## src/rtl/prediction_table_update_scheduler_if.sv

```systemverilog
// Bundles the update, lookup and table-write signals of the prediction table update scheduler.
// The scheduler uses the slave modport; the producer/consumer side uses master.
interface prediction_table_update_scheduler_if #(
    parameter int unsigned INDEX_WIDTH   = 8,
    parameter int unsigned COUNTER_WIDTH = 2
);
    logic                     rb_valid;
    logic [INDEX_WIDTH-1:0]   rb_index;
    logic [COUNTER_WIDTH-1:0] rb_count;
    logic                     cr_valid;
    logic [INDEX_WIDTH-1:0]   cr_index;
    logic [COUNTER_WIDTH-1:0] cr_count;
    logic                     cr_ready;
    logic                     flush;
    logic [INDEX_WIDTH-1:0]   lookup_index;
    logic                     lookup_hit;
    logic [COUNTER_WIDTH-1:0] lookup_count;
    logic                     init_busy;
    logic                     wr_en;
    logic [INDEX_WIDTH-1:0]   wr_index;
    logic [COUNTER_WIDTH-1:0] wr_count;
    logic [15:0]              stat_stall_cnt;
    logic [15:0]              stat_kill_cnt;

    modport master (
        output rb_valid, rb_index, rb_count, cr_valid, cr_index, cr_count, flush, lookup_index,
        input  cr_ready, lookup_hit, lookup_count, init_busy, wr_en, wr_index, wr_count,
               stat_stall_cnt, stat_kill_cnt
    );

    modport slave (
        input  rb_valid, rb_index, rb_count, cr_valid, cr_index, cr_count, flush, lookup_index,
        output cr_ready, lookup_hit, lookup_count, init_busy, wr_en, wr_index, wr_count,
               stat_stall_cnt, stat_kill_cnt
    );
endinterface

```

## src/rtl/prediction_table_update_scheduler.sv

```systemverilog
// Owns the prediction table write port: init sweep, rollback/corrected update arbitration with a
// kill-capable corrected queue, and lookup forwarding. `PRED_SCHED_STATS_EN adds stall/kill stats.
module prediction_table_update_scheduler #(
    parameter int unsigned INDEX_WIDTH        = 8,
    parameter int unsigned COUNTER_WIDTH      = 2,
    parameter int unsigned COUNTER_INIT_VALUE = 0,
    parameter int unsigned QUEUE_DEPTH        = 4
) (
    input logic clk,
    input logic rst_n,
    prediction_table_update_scheduler_if.slave bus
);
    localparam int unsigned PtrW = $clog2(QUEUE_DEPTH);
    localparam int unsigned CntW = PtrW + 1;
    localparam logic [COUNTER_WIDTH-1:0] InitCount = COUNTER_WIDTH'(COUNTER_INIT_VALUE);

    typedef enum logic [0:0] {StInit, StRun} state_e;

    state_e                   state_q, state_d;
    logic [INDEX_WIDTH-1:0]   init_ptr_q, init_ptr_d;
    logic                     wr_en_q, wr_en_d;
    logic [INDEX_WIDTH-1:0]   wr_index_q, wr_index_d;
    logic [COUNTER_WIDTH-1:0] wr_count_q, wr_count_d;

    logic [INDEX_WIDTH-1:0]   q_index_q [QUEUE_DEPTH];
    logic [INDEX_WIDTH-1:0]   q_index_d [QUEUE_DEPTH];
    logic [COUNTER_WIDTH-1:0] q_count_q [QUEUE_DEPTH];
    logic [COUNTER_WIDTH-1:0] q_count_d [QUEUE_DEPTH];
    logic [QUEUE_DEPTH-1:0]   q_valid_q, q_valid_d;
    logic [PtrW-1:0]          head_q, head_d, tail_q, tail_d;
    logic [CntW-1:0]          fill_q, fill_d;

    logic [QUEUE_DEPTH-1:0]   occupied;
    logic [QUEUE_DEPTH-1:0]   rb_match;
    logic [CntW-1:0]          skip;
    logic [CntW-1:0]          live_fill;
    logic [PtrW-1:0]          live_head;
    logic                     cr_ready;
    logic                     fwd_hit;
    logic [COUNTER_WIDTH-1:0] fwd_count;

    // Killed entries keep their slot until they reach the head; skip counts the leading ones.
    always_comb begin : queue_scan
        logic            found;
        logic [PtrW-1:0] slot;
        occupied = '0;
        rb_match = '0;
        skip     = '0;
        found    = 1'b0;
        slot     = '0;
        for (int i = 0; i < QUEUE_DEPTH; i++) begin
            slot = head_q + PtrW'(i);
            if (CntW'(i) < fill_q) begin
                occupied[slot] = 1'b1;
                if (q_valid_q[slot]) begin
                    found = 1'b1;
                end else if (!found) begin
                    skip = skip + CntW'(1);
                end
            end
        end
        for (int i = 0; i < QUEUE_DEPTH; i++) begin
            rb_match[i] = occupied[i] & q_valid_q[i] & (q_index_q[i] == bus.rb_index);
        end
    end

    assign live_fill = fill_q - skip;
    assign live_head = head_q + skip[PtrW-1:0];
    assign cr_ready  = (state_q == StRun) && (fill_q != CntW'(QUEUE_DEPTH)) && !bus.flush;

    always_comb begin : next_state
        logic            bypass;
        logic            push;
        logic [CntW-1:0] pop_n;
        state_d    = state_q;
        init_ptr_d = init_ptr_q;
        wr_en_d    = 1'b0;
        wr_index_d = wr_index_q;
        wr_count_d = wr_count_q;
        q_index_d  = q_index_q;
        q_count_d  = q_count_q;
        q_valid_d  = q_valid_q;
        head_d     = head_q;
        tail_d     = tail_q;
        fill_d     = fill_q;
        bypass     = 1'b0;
        push       = 1'b0;
        pop_n      = '0;
        unique case (state_q)
            StInit: begin
                wr_en_d    = 1'b1;
                wr_index_d = init_ptr_q;
                wr_count_d = InitCount;
                init_ptr_d = init_ptr_q + INDEX_WIDTH'(1);
                if (init_ptr_q == {INDEX_WIDTH{1'b1}}) begin
                    state_d = StRun;
                end
            end
            StRun: begin
                if (bus.rb_valid) begin
                    wr_en_d    = 1'b1;
                    wr_index_d = bus.rb_index;
                    wr_count_d = bus.rb_count;
                    pop_n      = skip;
                    q_valid_d  = q_valid_q & ~rb_match;
                end else if (bus.flush) begin
                    pop_n = '0;
                end else if (live_fill != '0) begin
                    wr_en_d    = 1'b1;
                    wr_index_d = q_index_q[live_head];
                    wr_count_d = q_count_q[live_head];
                    pop_n      = skip + CntW'(1);
                end else begin
                    pop_n = skip;
                    if (bus.cr_valid && cr_ready) begin
                        bypass     = 1'b1;
                        wr_en_d    = 1'b1;
                        wr_index_d = bus.cr_index;
                        wr_count_d = bus.cr_count;
                    end
                end
                push = bus.cr_valid && cr_ready && !bypass;
                if (push) begin
                    q_index_d[tail_q] = bus.cr_index;
                    q_count_d[tail_q] = bus.cr_count;
                    q_valid_d[tail_q] = 1'b1;
                end
                head_d = head_q + pop_n[PtrW-1:0];
                tail_d = tail_q + PtrW'(push);
                fill_d = fill_q - pop_n + CntW'(push);
                if (bus.flush) begin
                    head_d    = '0;
                    tail_d    = '0;
                    fill_d    = '0;
                    q_valid_d = '0;
                end
            end
        endcase
    end

    always_ff @(posedge clk) begin
        if (!rst_n) begin
            state_q    <= StInit;
            init_ptr_q <= '0;
            wr_en_q    <= 1'b0;
            wr_index_q <= '0;
            wr_count_q <= '0;
            q_valid_q  <= '0;
            head_q     <= '0;
            tail_q     <= '0;
            fill_q     <= '0;
        end else begin
            state_q    <= state_d;
            init_ptr_q <= init_ptr_d;
            wr_en_q    <= wr_en_d;
            wr_index_q <= wr_index_d;
            wr_count_q <= wr_count_d;
            q_valid_q  <= q_valid_d;
            head_q     <= head_d;
            tail_q     <= tail_d;
            fill_q     <= fill_d;
        end
    end

    // Payload needs no reset: the valid bits gate every use.
    always_ff @(posedge clk) begin
        q_index_q <= q_index_d;
        q_count_q <= q_count_d;
    end

    // Scan oldest to newest so the newest matching queued entry overrides the write register.
    always_comb begin : forward
        logic [PtrW-1:0] slot;
        fwd_hit   = 1'b0;
        fwd_count = '0;
        slot      = '0;
        if (!rst_n) begin
            fwd_hit = 1'b0;
        end else if (state_q == StInit) begin
            fwd_hit   = 1'b1;
            fwd_count = InitCount;
        end else begin
            if (wr_en_q && (wr_index_q == bus.lookup_index)) begin
                fwd_hit   = 1'b1;
                fwd_count = wr_count_q;
            end
            for (int i = 0; i < QUEUE_DEPTH; i++) begin
                slot = head_q + PtrW'(i);
                if (occupied[slot] && q_valid_q[slot] && (q_index_q[slot] == bus.lookup_index)) begin
                    fwd_hit   = 1'b1;
                    fwd_count = q_count_q[slot];
                end
            end
        end
    end

    assign bus.cr_ready     = cr_ready;
    assign bus.lookup_hit   = fwd_hit;
    assign bus.lookup_count = fwd_count;
    assign bus.init_busy    = (state_q == StInit);
    assign bus.wr_en        = wr_en_q;
    assign bus.wr_index     = wr_index_q;
    assign bus.wr_count     = wr_count_q;

`ifdef PRED_SCHED_STATS_EN
    logic [15:0] stall_cnt_q, stall_cnt_d;
    logic [15:0] kill_cnt_q, kill_cnt_d;

    always_comb begin
        stall_cnt_d = stall_cnt_q;
        kill_cnt_d  = kill_cnt_q;
        if ((state_q == StRun) && bus.cr_valid && !cr_ready && (stall_cnt_q != 16'hFFFF)) begin
            stall_cnt_d = stall_cnt_q + 16'd1;
        end
        if ((state_q == StRun) && bus.rb_valid && (|rb_match) && (kill_cnt_q != 16'hFFFF)) begin
            kill_cnt_d = kill_cnt_q + 16'd1;
        end
    end

    always_ff @(posedge clk) begin
        if (!rst_n) begin
            stall_cnt_q <= '0;
            kill_cnt_q  <= '0;
        end else begin
            stall_cnt_q <= stall_cnt_d;
            kill_cnt_q  <= kill_cnt_d;
        end
    end

    assign bus.stat_stall_cnt = stall_cnt_q;
    assign bus.stat_kill_cnt  = kill_cnt_q;
`else
    assign bus.stat_stall_cnt = '0;
    assign bus.stat_kill_cnt  = '0;
`endif
endmodule

```

## src/flat_wrapper.sv

```systemverilog
// flat-port wrapper written by rule: the top's interface ports become plain ports
module prediction_table_update_scheduler_flat 
#(
    parameter int unsigned INDEX_WIDTH        = 8,
    parameter int unsigned COUNTER_WIDTH      = 2,
    parameter int unsigned COUNTER_INIT_VALUE = 0,
    parameter int unsigned QUEUE_DEPTH        = 4
)
  (clk, rst_n, bus_rb_valid, bus_rb_index, bus_rb_count, bus_cr_valid, bus_cr_index, bus_cr_count, bus_flush, bus_lookup_index, bus_cr_ready, bus_lookup_hit, bus_lookup_count, bus_init_busy, bus_wr_en, bus_wr_index, bus_wr_count, bus_stat_stall_cnt, bus_stat_kill_cnt);
  prediction_table_update_scheduler_if #(.INDEX_WIDTH(INDEX_WIDTH), .COUNTER_WIDTH(COUNTER_WIDTH)) bus_i ();
  input logic clk;
  input logic rst_n;
  input wire logic [$bits(bus_i.rb_valid)-1:0] bus_rb_valid;
  input wire logic [$bits(bus_i.rb_index)-1:0] bus_rb_index;
  input wire logic [$bits(bus_i.rb_count)-1:0] bus_rb_count;
  input wire logic [$bits(bus_i.cr_valid)-1:0] bus_cr_valid;
  input wire logic [$bits(bus_i.cr_index)-1:0] bus_cr_index;
  input wire logic [$bits(bus_i.cr_count)-1:0] bus_cr_count;
  input wire logic [$bits(bus_i.flush)-1:0] bus_flush;
  input wire logic [$bits(bus_i.lookup_index)-1:0] bus_lookup_index;
  output wire logic [$bits(bus_i.cr_ready)-1:0] bus_cr_ready;
  output wire logic [$bits(bus_i.lookup_hit)-1:0] bus_lookup_hit;
  output wire logic [$bits(bus_i.lookup_count)-1:0] bus_lookup_count;
  output wire logic [$bits(bus_i.init_busy)-1:0] bus_init_busy;
  output wire logic [$bits(bus_i.wr_en)-1:0] bus_wr_en;
  output wire logic [$bits(bus_i.wr_index)-1:0] bus_wr_index;
  output wire logic [$bits(bus_i.wr_count)-1:0] bus_wr_count;
  output wire logic [$bits(bus_i.stat_stall_cnt)-1:0] bus_stat_stall_cnt;
  output wire logic [$bits(bus_i.stat_kill_cnt)-1:0] bus_stat_kill_cnt;
  assign bus_i.rb_valid = bus_rb_valid;
  assign bus_i.rb_index = bus_rb_index;
  assign bus_i.rb_count = bus_rb_count;
  assign bus_i.cr_valid = bus_cr_valid;
  assign bus_i.cr_index = bus_cr_index;
  assign bus_i.cr_count = bus_cr_count;
  assign bus_i.flush = bus_flush;
  assign bus_i.lookup_index = bus_lookup_index;
  assign bus_cr_ready = bus_i.cr_ready;
  assign bus_lookup_hit = bus_i.lookup_hit;
  assign bus_lookup_count = bus_i.lookup_count;
  assign bus_init_busy = bus_i.init_busy;
  assign bus_wr_en = bus_i.wr_en;
  assign bus_wr_index = bus_i.wr_index;
  assign bus_wr_count = bus_i.wr_count;
  assign bus_stat_stall_cnt = bus_i.stat_stall_cnt;
  assign bus_stat_kill_cnt = bus_i.stat_kill_cnt;
  prediction_table_update_scheduler #(.INDEX_WIDTH(INDEX_WIDTH), .COUNTER_WIDTH(COUNTER_WIDTH), .COUNTER_INIT_VALUE(COUNTER_INIT_VALUE), .QUEUE_DEPTH(QUEUE_DEPTH)) u_core (.clk(clk), .rst_n(rst_n), .bus(bus_i));
endmodule
```

## config.mk

```make
export PLATFORM = ihp-sg13g2
export DESIGN_NAME = prediction_table_update_scheduler_flat
export DESIGN_NICKNAME = d
export VERILOG_FILES = /design/src/rtl/prediction_table_update_scheduler_if.sv /design/src/rtl/prediction_table_update_scheduler.sv /design/src/flat_wrapper.sv
export SDC_FILE = /design/constraint.sdc
export NUM_CORES = 1
export LEC_CHECK = 0
export BUFFER_PORTS_ARGS = -buffer_cell sg13g2_buf_2
export CORE_ASPECT_RATIO = 2
export CORE_MARGIN = 20
export CORE_UTILIZATION = 56
export DETAILED_ROUTE_END_ITERATION = 7
export PLACE_DENSITY = 0.77
export SLEW_MARGIN = 15
export SYNTH_ARGS = -nofsm -noshare
export SYNTH_HDL_FRONTEND = slang
export SYNTH_SLANG_ARGS = --single-unit
```

## constraint.sdc

```tcl
create_clock -name clk -period 5.4 [get_ports clk]
set_input_delay 1.08 -clock clk [delete_from_list [all_inputs] [get_ports clk]]
set_output_delay 1.08 -clock clk [all_outputs]
set_load 0.01 [all_outputs]
```

==> results.md, run 1 <==
* Destination of the worst hold path: u_core.bus.wr_count[1]
* Remaining Overflow, GRT at 0
* Placed Cells at 837
* Pin slew with the least headroom to its limit at 0.5150 ns
* CP arrival at 2.86 ns
* Worst-path cell chain: buf_1, buf_1, buf_1, mux2_1, mux2_1, xor2_1, nor4_2, nand4_1, nor4_2, mux2_1, mux2_1, nand2b_1, a21oi_1, buf_2
* Post-route design area at 13,270 um2
* Hold Path Class: reg2reg
* Crit path kind: reg2out
* HPWL after DPL at 23,750 um
* CP Capture Type: primary output
* DR DRC count at 0
* Vias per cell at 7.016
* CP most frequent cell: mux2_1
* Full die area at 35,870 um2
* P_sw at 249.6 uW
* Main synth FF type: dfrbpq_1
* Max-fanout violation count at 1
* Pwr per Cell Area at 108.3 nW/um2
* Yosys Warn Count at 1
* Buf/Inv on CP at 4
* Initial core utilization at 57.57%
* Seq/Total Area, Yosys at 28.55%
* Setup TNS at 0 ns
* Delay-heaviest family, CP: buffers and inverters
* Max FO, Critical Path at 8
* Fin cells at 863
* GP Congestion at 0.5593
* CTS Buf Count at 17
* Setup-failing EPs final at 0
* Internal Power at 1187 uW
* Max incr delay on CP at 0.29 ns
* RSZ-0062 raised after global routing: false
* Post-CTS Setup Bufs at 0
* Reg2reg end: u_core.bus.wr_index[7]
* I/O pin cnt at 81
* Synth cell types at 40
* CTS root buf: buf_8
* Final hold vios at 0
* FF-to-FF setup slack at 2.66 ns
* Period utilization at 73.04%
* Global-route usage over all layers at 11.15%
* Max-cap violations at 0
* Clock power share at 45.0%
* Hold path cells at 2
* Max VDD drop at 1.565 mV
* Clock sink count at 71
* First-iteration detailed-routing DRC count at 612
* Area grow syn2layout at 8.951%
* Reg2reg start: u_core.head_q[0]
* FP Rows at 54
* Max Root-Sink Buffers at 2
* Initial antenna violation count at 0
* Vias in the first global route at 5,680
* Skew final at 0.01109 ns
* Clock latency on the worst-skew pair at 0.30 ns
* Largest net degree at the start of global routing at 17
* Most common cell after layout, fill and taps aside: mux2_1
* Max-slew violations at 0
* Post-layout min period at 3.944 ns
* Die span in x at 144.3 um
* Core ar. at 21,160 um2
* Net Sw Frac at 17.37%
* Part of the power in registers at 50.0%
* Routed via count at 6,055
* Tapcell Cnt at 0
* Most frequent cells in the layout: mux2_1, dfrbpq_1, tiehi, buf_1, buf_2
* Synthesized instance count at 765
* Syn Area/Cell at 15.93 um2
* CP required at 4.32 ns
* Leak at 0.5711 uW
* CTS resizes at 0
* Ratio of cells with drive above 1 in the final layout at 8.691%
* WL/cell at 33.82 um
* Total Wirelength at 29,190 um
* Port Buffer Count at 48
* TritonCTS clock tree: done
* First-pass GRT wire length at 43,440 um
* Worst Setup Start Kind: flip-flop
* Antenna Nets Post-Route at 0
* Placed cell areas at 12,480 um2
* Relative slew slack at 79.46%
* Synthesis-stage register bit count at 71
* Combinational Power Share at 5.0%
* Die H at 248.6 um
* Max frequency at 253.5 MHz
* Min-delay src: u_core.bus.wr_count[1]
* Slowest CP cell: nor4_2
* Failing checks: max-fanout violations
* CTS HTree Levels at 4
* Hold-fix buffers, CTS at 0
* Drt first pass iters at 5
* Final #Nets at 889
* Mapped Area at 12,180 um2
* Status: finished with violations
* Antenna diodes at 0
* Clock transition at path regs at 0.03 ns
* R2R depth at 14
[registers in the layout, summed over array words and instances, names as in the netlist]
register / cells
u_core.bus.wr_en: 1
u_core.head_q: 2
u_core.q_count_q: 8
u_core.fill_q: 3
u_core.state_q: 1
u_core.tail_q: 2
u_core.q_index_q: 32
u_core.bus.wr_index: 8
u_core.init_ptr_q: 8
u_core.bus.wr_count: 2
u_core.q_valid_q: 4
[per-stage QoR]
stage	hold WS (ns)	worst slack, ns	total power [uW]	util, %
finish	0.3246	1.456	1437	62.72
global route	0.3571	1.306	1469	62.72
CTS	0.3335	1.499	1437	62.72
detailed placement	0.3239	1.602	792.5	58.95
global placement	0.3173	1.637	790.9	58.95
floorplan	0.2962	2.026	775.9	-
[metal layers]
| layer | vias up | share of wire [%] | GRT usage (%) | wire length (um) |
|---|---|---|---|---|
| Metal5 | - | 0.24 | 0 | 71 |
| Metal2 | 2811 | 52 | 32.51 | 15190 |
| Metal3 | 442 | 33 | 12.20 | 9589 |
| Metal4 | 12 | 15 | 3.092 | 4332 |
| Metal1 | 2790 | - | - | - |
[cells in the mapped netlist, drive strengths merged (19+ instances only)]
library cell    n  area (um2)
mux2          150        2722
buf           130        1261
nand2          37       272.2
xnor2          45       653.2
a21oi          38       350.2
dfrbpq         71        3478
nand3          24       217.7
nor2           48       352.0
a22oi          19       206.1
o21ai          36       326.6
xor2           38       551.6
[logic make-up (layout without fill, tap and decap cells)]
logic type	Yosys count	after routing	share of synthesized area, %
simple gates	194	194	14.45
mux	166	166	27.34
other cells	2	103	0.1191
flops	71	71	28.55
compound gates	106	106	8.706
buf+inv	143	140	10.95
xor+xnor	83	83	9.889
[worst reg2reg max path, stage by stage, from the launching register on]
cell,delay [ns]
dfrbpq_1,0.24
buf_1,0.21
buf_1,0.17
buf_1,0.18
nor3_1,0.07
a21oi_1,0.10
nor3_1,0.06
a221oi_1,0.18
xnor2_1,0.46
buf_1,0.33
nand2_1,0.12
nor2_1,0.08
a21oi_1,0.06
o21ai_1,0.25
a21oi_1,0.11
[final cells by class]
type | instances | area [um2]
fill | 1070 | 7889
tie | 103 | 747.5
inverter | 13 | 72.58
multi-input combinational | 549 | 7357
timing repair buffer | 101 | 820.1
clock inverter | 9 | 48.99
sequential | 71 | 3478
clock buffer | 17 | 749.3
[how the worst max path moves through the flow]
stage	startpoint	to	slack, ns	cells past startpoint
final	u_core.head_q[0]	bus_lookup_count[1]	1.46	14
after global routing	u_core.head_q[0]	bus_lookup_count[1]	1.31	14
after CTS	u_core.head_q[0]	bus_lookup_count[1]	1.50	14
after detailed placement	bus_lookup_index[5]	bus_lookup_count[1]	1.60	12
after global placement	bus_lookup_index[5]	bus_lookup_count[1]	1.64	12
after floorplan	bus_lookup_index[5]	bus_lookup_count[0]	2.03	11
[power by group through the flow]
stage	clock (uW)	combinational [uW]	sequential, uW
after floorplan	0	52.2	724
after CTS	651	68.1	718
after global routing	672	78.4	718
final	647	71.7	719
after global placement	0	66.0	725
after detailed placement	0	67.7	725
Power figures use the tool's default switching activity.
==> run 2: changes to the inputs <==
--- a/config.mk
+++ b/config.mk
@@ -5,6 +5,7 @@
 export SDC_FILE = /design/constraint.sdc
 export NUM_CORES = 1
 export LEC_CHECK = 0
+export ABC_AREA = 1
 export BUFFER_PORTS_ARGS = -buffer_cell sg13g2_buf_2
 export CORE_ASPECT_RATIO = 2
 export CORE_MARGIN = 20
==> constraint.sdc (replaced) <==
create_clock -name clk -period 4.1 [get_ports clk]
set_input_delay 0.82 -clock clk [delete_from_list [all_inputs] [get_ports clk]]
set_output_delay 0.82 -clock clk [all_outputs]
set_load 0.01 [all_outputs]
==> run 2 against run 1 <==
Against the previous run: via count is 12% higher; sequential share of layout area rose by 1.2 points; global-route usage rose by 0.86 points; synthesized cell count grew 23%; the run still ends with max-fanout violations unresolved; count of clock-buffer cells in the layout unchanged.
==> results.md, run 2 <==
* Clock power share at 45.1% (was 45.0%)
* First-pass GRT wire length at 44,070 um (was 43,440 um)
* Yosys Warn Count at 1 (unchanged)
* Tot Pwr at 1889 uW (was 1437 uW)
* Worst Setup Start Kind: flip-flop (unchanged)
* Vias per cell at 6.316 (was 7.016)
* CTS Buf Count at 17 (unchanged)
* HPWL after DPL at 23,700 um (was 23,750 um)
* Leak at 0.4759 uW (was 0.5711 uW)
* Max VDD drop at 3.799 mV (was 1.565 mV)
* Count leader, synth: nand2_1 (was mux2_1)
* Full die area at 33,670 um2 (was 35,870 um2)
* Part of the power in registers at 49.0% (was 50.0%)
* Largest net degree at the start of global routing at 17 (unchanged)
* Final hold slack at 0.3216 ns (was 0.3246 ns)
* Top cells by count, synth: nand2_1, o21ai_1, inv_1 (was mux2_1, buf_1, dfrbpq_1)
* Tapcell Cnt at 0 (unchanged)
* Total Wirelength at 28,830 um (was 29,190 um)
* Pwr per Cell Area at 148.6 nW/um2 (was 108.3 nW/um2)
* CP required at 3.28 ns (was 4.32 ns)
* First-iteration detailed-routing DRC count at 629 (was 612)
* Hold-fix buffers, CTS at 0 (unchanged)
* R2R depth at 20 (was 14)
* Clock sink count at 71 (unchanged)
* Antenna diodes at 0 (unchanged)
* Routed via count at 6,809 (was 6,055)
* Antenna Nets Post-Route at 0 (unchanged)
* Synthesized instance count at 941 (was 765)
* RSZ-0062 raised after global routing: false (unchanged)
* Port Buffer Count at 48 (unchanged)
* Max frequency at 283.7 MHz
* Internal Power at 1545 uW (was 1187 uW)
* Area grow syn2layout at 13.18% (was 8.951%)
* Ratio of cells with drive above 1 in the final layout at 10.48% (was 8.691%)
* Max-fanout violation count at 1 (unchanged)
* Pin slew with the least headroom to its limit at 0.5912 ns (was 0.5150 ns)
* Destination of the worst hold path: u_core.init_ptr_q[3] (was u_core.bus.wr_count[1])
* Drt first pass iters at 4 (was 5)
* Most common cell after layout, fill and taps aside: nand2_1 (was mux2_1)
* Top reg by flops: u_core.q_index_q (unchanged)
* Core ar. at 19,620 um2 (was 21,160 um2)
* Top post-synthesis cells by area: dfrbpq_1, nand2_1, o21ai_1 (was dfrbpq_1, mux2_1, buf_1)
* Remaining Overflow, GRT at 0 (unchanged)
* Crit path kind: reg2out (unchanged)
* Die span in x at 140.1 um (was 144.3 um)
* Failing checks: max-fanout violations (unchanged)
* Post-CTS Setup Bufs at 0 (unchanged)
* Final #Nets at 1,104 (was 889)
* Initial antenna violation count at 0 (unchanged)
* Largest area contributor in the netlist: dfrbpq_1 (unchanged)
* Combinational Power Share at 5.9% (was 5.0%)
* Fill count at 1,119 (was 1,070)
* Max FO, Critical Path at 8 (unchanged)
* P_sw at 343.8 uW (was 249.6 uW)
* Initial core utilization at 57.22% (was 57.57%)
* CTS HTree Levels at 4 (unchanged)
* Delay-heaviest family, CP: buffers and inverters (unchanged)
* Util after Layout at 64.77% (was 62.72%)
* WL/cell at 26.75 um (was 33.82 um)
* Hold Path Class: reg2reg (unchanged)
* Synthesis-stage register bit count at 71 (unchanged)
* Slowest CP cell: nand4_1 (was nor4_2)
* Max incr delay on CP at 0.32 ns (was 0.29 ns)
* CP Capture Type: primary output (unchanged)
* Most frequent cells in the layout: nand2_1, o21ai_1, inv_1 (was mux2_1, dfrbpq_1, tiehi, buf_1, buf_2)
* Clock transition at path regs at 0.03 ns (about the same)
* Vias in the first global route at 6,274 (was 5,680)
* Clock latency on the worst-skew pair at 0.30 ns (about the same)
* Seq/Total Area, Yosys at 30.98% (was 28.55%)
* Max-cap violations at 0 (unchanged)
* Buf/Inv on CP at 5 (was 4)
* Skew final at 0.007789 ns (was 0.01109 ns)
* CP most frequent cell: buf_1 (was mux2_1)
* Share of the synthesized area in the top cell type at 30.98% (was 28.55%)
* Main synth FF type: dfrbpq_1 (unchanged)
* Setup-failing EPs final at 0 (unchanged)
* Reg2reg start: u_core.head_q[0] (unchanged)
* Status: finished with violations (unchanged)
* FF-to-FF setup slack at 0.93 ns (was 2.66 ns)
* CTS root buf: buf_8 (unchanged)
* Min-delay src: u_core.init_ptr_q[3] (was u_core.bus.wr_count[1])
* GP Congestion at 0.5502 (was 0.5593)
* Post-layout min period at 3.525 ns
* Syn Area/Cell at 11.93 um2 (was 15.93 um2)
* Final hold vios at 0 (unchanged)
* Fin cells at 1,078 (was 863)
* I/O pin cnt at 81 (unchanged)
* Largest register FFs at 32 (unchanged)
* Hold path cells at 2 (unchanged)
* Reg2reg end: u_core.q_count_q[1] (was u_core.bus.wr_index[7])
* Period utilization at 85.97%
* Worst-path cell chain: buf_1, buf_1, buf_1, buf_1, o21ai_1, o21ai_1, nor2_1, nor3_1, nand4_1, nand2b_1, nand3_1, nand3b_1, a221oi_1, buf_2 (was buf_1, buf_1, buf_1, mux2_1, mux2_1, xor2_1, nor4_2, nand4_1, nor4_2, mux2_1, mux2_1, nand2b_1, a21oi_1, buf_2)
* FP Rows at 52 (was 54)
* Max-slew violations at 0 (unchanged)
* Relative slew slack at 76.42% (was 79.46%)
* CTS resizes at 0 (unchanged)
* Mapped Area at 11,230 um2 (was 12,180 um2)
* Die H at 240.3 um (was 248.6 um)
* Setup TNS at 0 ns (unchanged)
* Global-route usage over all layers at 12.01% (was 11.15%)
* DR DRC count at 0 (unchanged)
* TritonCTS clock tree: done (unchanged)
* Net Sw Frac at 18.20% (was 17.37%)
* Synth cell types at 34 (was 40)
* Placed Cells at 1,052 (was 837)
* Max Root-Sink Buffers at 2 (unchanged)
* CP arrival at 2.70 ns (was 2.86 ns)
-- run 2: stage by stage --
stage               setup slack (ns)  area (um2)
floorplan                      1.426       11960
global placement              0.9982       11910
detailed placement            0.9570       11910
CTS                           0.6342       12710
global route                  0.2633       12710
finish                        0.5752       12710
-- run 2: metal layers --
metal   up-vias  wire [um]  global-route usage (%)  share of wire [%]
Metal5        -         16                       0              0.055
Metal4        2       4485                   2.546                 16
Metal3      485      10540                   15.23                 37
Metal2     3019      13790                   32.70                 48
Metal1     3303          -                       -                  -
-- run 2: final cells by class --
| cell class | count | area (um2) | area share (%) |
|---|---|---|---|
| Clock buffer | 17 | 749.3 | 5.896 |
| Inverter | 93 | 547.9 | 4.311 |
| Multi-Input combinational cell | 681 | 6292 | 49.51 |
| Timing Repair Buffer | 104 | 845.5 | 6.652 |
| Sequential cell | 71 | 3478 | 27.37 |
| Clock inverter | 9 | 48.99 | 0.3854 |
| Tie cell | 103 | 747.5 | 5.882 |
-- run 2: cells by family (layout without fill, tap and decap cells) --
kind of cell | after synthesis | in the layout | synth area share (%)
other | 2 | 103 | 0.1293
and+or+nand+nor | 399 | 399 | 29.42
DFF | 71 | 71 | 30.98
buffers and inverters | 187 | 223 | 12.86
xor gates and xnor gates | 39 | 39 | 5.041
AOI/OAI and AO/OA | 233 | 233 | 19.95
muxes | 10 | 10 | 1.616
-- run 2: how the worst max path moves through the flow --
stage                                   start                  end  slack (ns)  depth (start not counted)
after floorplan           bus_lookup_index[4]  bus_lookup_count[0]        1.43                          9
after detailed placement     u_core.head_q[0]  bus_lookup_count[0]        0.96                         14
final                        u_core.head_q[0]  bus_lookup_count[0]        0.58                         14
after CTS                    u_core.head_q[0]  bus_lookup_count[0]        0.63                         14
after global routing         u_core.head_q[0]  bus_lookup_count[0]        0.26                         16
after global placement       u_core.head_q[0]  bus_lookup_count[0]         1.0                         14
-- run 2: tightest hold or removal path: cells and delay by family, from the launching register on --
| family | cells | cell delay, ns |
|---|---|---|
| flip-flops | 1 | 0.19 |
| AO/OA/AOI/OAI | 1 | 0.05 |
| AND/OR/NAND/NOR | 1 | 0.05 |
-- run 2: power by group through the flow --
stage / Sequential, uW / Combinational, uW / Clock [uW]
2_1_floorplan: 931 / 76.8 / 0
3_3_place_gp: 933 / 106 / 0
3_5_place_dp: 933 / 106 / 0
4_1_cts: 925 / 107 / 863
5_1_grt: 925 / 124 / 893
6_report: 925 / 111 / 852
==> run 3: changes to the inputs <==
--- a/config.mk
+++ b/config.mk
@@ -9,9 +9,8 @@
 export BUFFER_PORTS_ARGS = -buffer_cell sg13g2_buf_2
 export CORE_ASPECT_RATIO = 2
 export CORE_MARGIN = 20
-export CORE_UTILIZATION = 56
+export CORE_UTILIZATION = 30
 export DETAILED_ROUTE_END_ITERATION = 7
-export PLACE_DENSITY = 0.77
 export SLEW_MARGIN = 15
 export SYNTH_ARGS = -nofsm -noshare
 export SYNTH_HDL_FRONTEND = slang
==> run 3 against run 2 <==
Against the previous run: the flow still finishes with violations (max-fanout violations); highest routed layer unchanged; combinational power barely moved; first-iteration DRC count fell by 16%; critical path type unchanged; sequential power barely moved.
==> results.md, run 3 (synthesis results as in run 2) <==
* Hold Path Class: reg2reg (unchanged)
* Pin slew with the least headroom to its limit at 0.4153 ns (was 0.5912 ns)
* Delay-heaviest family, CP: buffers and inverters (unchanged)
* Max Root-Sink Buffers at 2 (unchanged)
* Top reg by flops: u_core.q_index_q (unchanged)
* FP Rows at 71 (was 52)
* Post-CTS Setup Bufs at 0 (unchanged)
* Tapcell Cnt at 0 (unchanged)
* Max-slew violations at 0 (unchanged)
* Reg2reg end: u_core.q_count_q[0] (was u_core.q_count_q[1])
* Die span in x at 176.8 um (was 140.1 um)
* Clock transition at path regs at 0.03 ns (about the same)
* Multi-input logic area at 6292 um2 (unchanged)
* Highest metal used: Metal5 (unchanged)
* GP Congestion at 0.5131 (was 0.5502)
* Remaining Overflow, GRT at 0 (unchanged)
* Routed Metal3 length at 10,850 um (was 10,540 um)
* Hold path cells at 2 (unchanged)
* Most common cell after layout, fill and taps aside: nand2_1 (unchanged)
* HPWL after DPL at 24,540 um (was 23,700 um)
* Leak at 1.521 uW (was 0.4759 uW)
* I/O pin cnt at 81 (unchanged)
* Global-route usage over all layers at 7.124% (was 12.01%)
* Routed via count at 6,698 (was 6,809)
* Drt first pass iters at 4 (unchanged)
* CTS root buf: buf_8 (unchanged)
* Largest register FFs at 32 (unchanged)
* RSZ-0062 raised after global routing: false (unchanged)
* Relative slew slack at 83.44% (was 76.42%)
* Setup-failing EPs final at 0 (unchanged)
* Destination of the worst hold path: u_core.fill_q[2] (was u_core.init_ptr_q[3])
* First-iteration detailed-routing DRC count at 526 (was 629)
* Final #Nets at 1,106 (was 1,104)
* Setup TNS at 0 ns (unchanged)
* Worst-path cell chain: buf_4, buf_1, buf_1, buf_1, nand2_1, o21ai_1, nor2_1, a21oi_1, xnor2_1, nor3_1, nand4_1, nand2b_1, nand3_1, nand3b_1, a221oi_1, buf_2 (was buf_1, buf_1, buf_1, buf_1, o21ai_1, o21ai_1, nor2_1, nor3_1, nand4_1, nand2b_1, nand3_1, nand3b_1, a221oi_1, buf_2)
* Most frequent cells in the layout: nand2_1, o21ai_1, inv_1 (unchanged)
* CP arrival at 2.49 ns (was 2.70 ns)
* Wire length on Metal4 at 2799 um (was 4485 um)
* Initial core utilization at 30.69% (was 57.22%)
* CP required at 3.28 ns (about the same)
* Max incr delay on CP at 0.28 ns (was 0.32 ns)
* Antenna Nets Post-Route at 0 (unchanged)
* WL/cell at 26.91 um (was 26.75 um)
* Ratio of cells with drive above 1 in the final layout at 10.37% (was 10.48%)
* Fill count at 2,519 (was 1,119)
* Total Wirelength at 29,060 um (was 28,830 um)
* Antenna diodes at 0 (unchanged)
* Full die area at 55,450 um2 (was 33,670 um2)
* Die H at 313.6 um (was 240.3 um)
* Max-cap violations at 0 (unchanged)
* R2R depth at 20 (unchanged)
* Largest net degree at the start of global routing at 17 (unchanged)
* Vias in the first global route at 5,986 (was 6,274)
* Max frequency at 302.1 MHz (was 283.7 MHz)
* Period utilization at 80.75% (was 85.97%)
* Skew final at 0.008044 ns (was 0.007789 ns)
* Min-delay src: u_core.fill_q[2] (was u_core.init_ptr_q[3])
* Buf/Inv on CP at 5 (unchanged)
* Slowest CP cell: dfrbpq_1 (was nand4_1)
* Max FO, Critical Path at 8 (unchanged)
* Reg2reg start: u_core.head_q[0] (unchanged)
* TritonCTS clock tree: done (unchanged)
* Status: finished with violations (unchanged)
* First-pass GRT wire length at 42,940 um (was 44,070 um)
* Pwr per Cell Area at 148.3 nW/um2 (was 148.6 nW/um2)
* DR DRC count at 0 (unchanged)
* Post-layout min period at 3.311 ns (was 3.525 ns)
* Vias per cell at 6.202 (was 6.316)
* FF-to-FF setup slack at 1.24 ns (was 0.93 ns)
* CTS Buf Count at 17 (unchanged)
* Register area at 3478 um2 (unchanged)
* Failing checks: max-fanout violations (unchanged)
* CTS HTree Levels at 4 (unchanged)
* Metal2 wire length at 15,400 um (was 13,790 um)
* Final hold vios at 0 (unchanged)
* Port Buffer Count at 48 (unchanged)
* Max VDD drop at 2.834 mV (was 3.799 mV)
* Tot Pwr at 1888 uW (was 1889 uW)
* Clock latency on the worst-skew pair at 0.30 ns (about the same)
* Hold-fix buffers, CTS at 0 (unchanged)
* Worst Setup Start Kind: flip-flop (unchanged)
* CTS resizes at 0 (unchanged)
* Core ar. at 36,590 um2 (was 19,620 um2)
* Max-fanout violation count at 1 (unchanged)
* Crit path kind: reg2out (unchanged)
* Clock sink count at 71 (unchanged)
* Area grow syn2layout at 13.35% (was 13.18%)
* Final hold slack at 0.3004 ns (was 0.3216 ns)
* CP most frequent cell: buf_1 (unchanged)
* CP Capture Type: primary output (unchanged)
* Initial antenna violation count at 0 (unchanged)
-- run 3: how the worst max path moves through the flow --
stage / end / cells past startpoint / slack [ns] / start
after floorplan: bus_lookup_count[0] / 9 / 1.43 / bus_lookup_index[4]
after global placement: bus_lookup_count[0] / 10 / 1.08 / bus_lookup_index[0]
after detailed placement: bus_lookup_count[0] / 11 / 1.05 / bus_lookup_index[5]
after CTS: bus_lookup_count[0] / 12 / 0.78 / u_core.head_q[0]
after global routing: bus_lookup_count[0] / 12 / 0.53 / u_core.head_q[0]
final: bus_lookup_count[0] / 16 / 0.79 / u_core.head_q[0]
-- run 3: final cells by class --
type / count / share of cell area (%)
Multi-Input combinational cell: 681 / 49.44
Timing Repair Buffer: 106 / 6.785
Sequential cell: 71 / 27.33
Clock inverter: 9 / 0.3849
Inverter: 93 / 4.305
Tie cell: 103 / 5.873
Clock buffer: 17 / 5.887
-- run 3: per-stage QoR --
stage,std cells,util (%),cell area [um2],setup WS [ns]
after CTS,1080,34.79,12730,0.7818
after global placement,1054,32.61,11930,1.082
after floorplan,1042,-,11960,1.426
final,1080,34.79,12730,0.7893
after detailed placement,1054,32.61,11930,1.053
after global routing,1080,34.79,12730,0.5331
-- run 3: layer usage --
layer   GRT usage [%]  vias up
Metal1              -     3319
Metal2          20.38     3047
Metal3          9.113      326
Metal4         0.3491        6
Metal5              0        -
-- run 3: report_power, final --
part	internal, uW	switching (uW)
clock	590	260
sequential	919	5.92
combinational	35.4	75.6
total	1540	342
-- run 3: worst reg2reg max path, stage delays in order (launching register included) --
cell	delay, ns
dfrbpq_1	0.28
xnor2_1	0.19
inv_2	0.10
buf_1	0.17
nand2_1	0.08
nand2_1	0.13
inv_2	0.05
nand4_1	0.17
nand2_2	0.12
nand2_2	0.05
nand3_1	0.11
nor2_2	0.09
inv_4	0.05
nand2_2	0.15
inv_4	0.06
nand2_2	0.07
nor2_1	0.34
buf_1	0.21
buf_1	0.18
nor2_1	0.07
a21oi_1	0.07
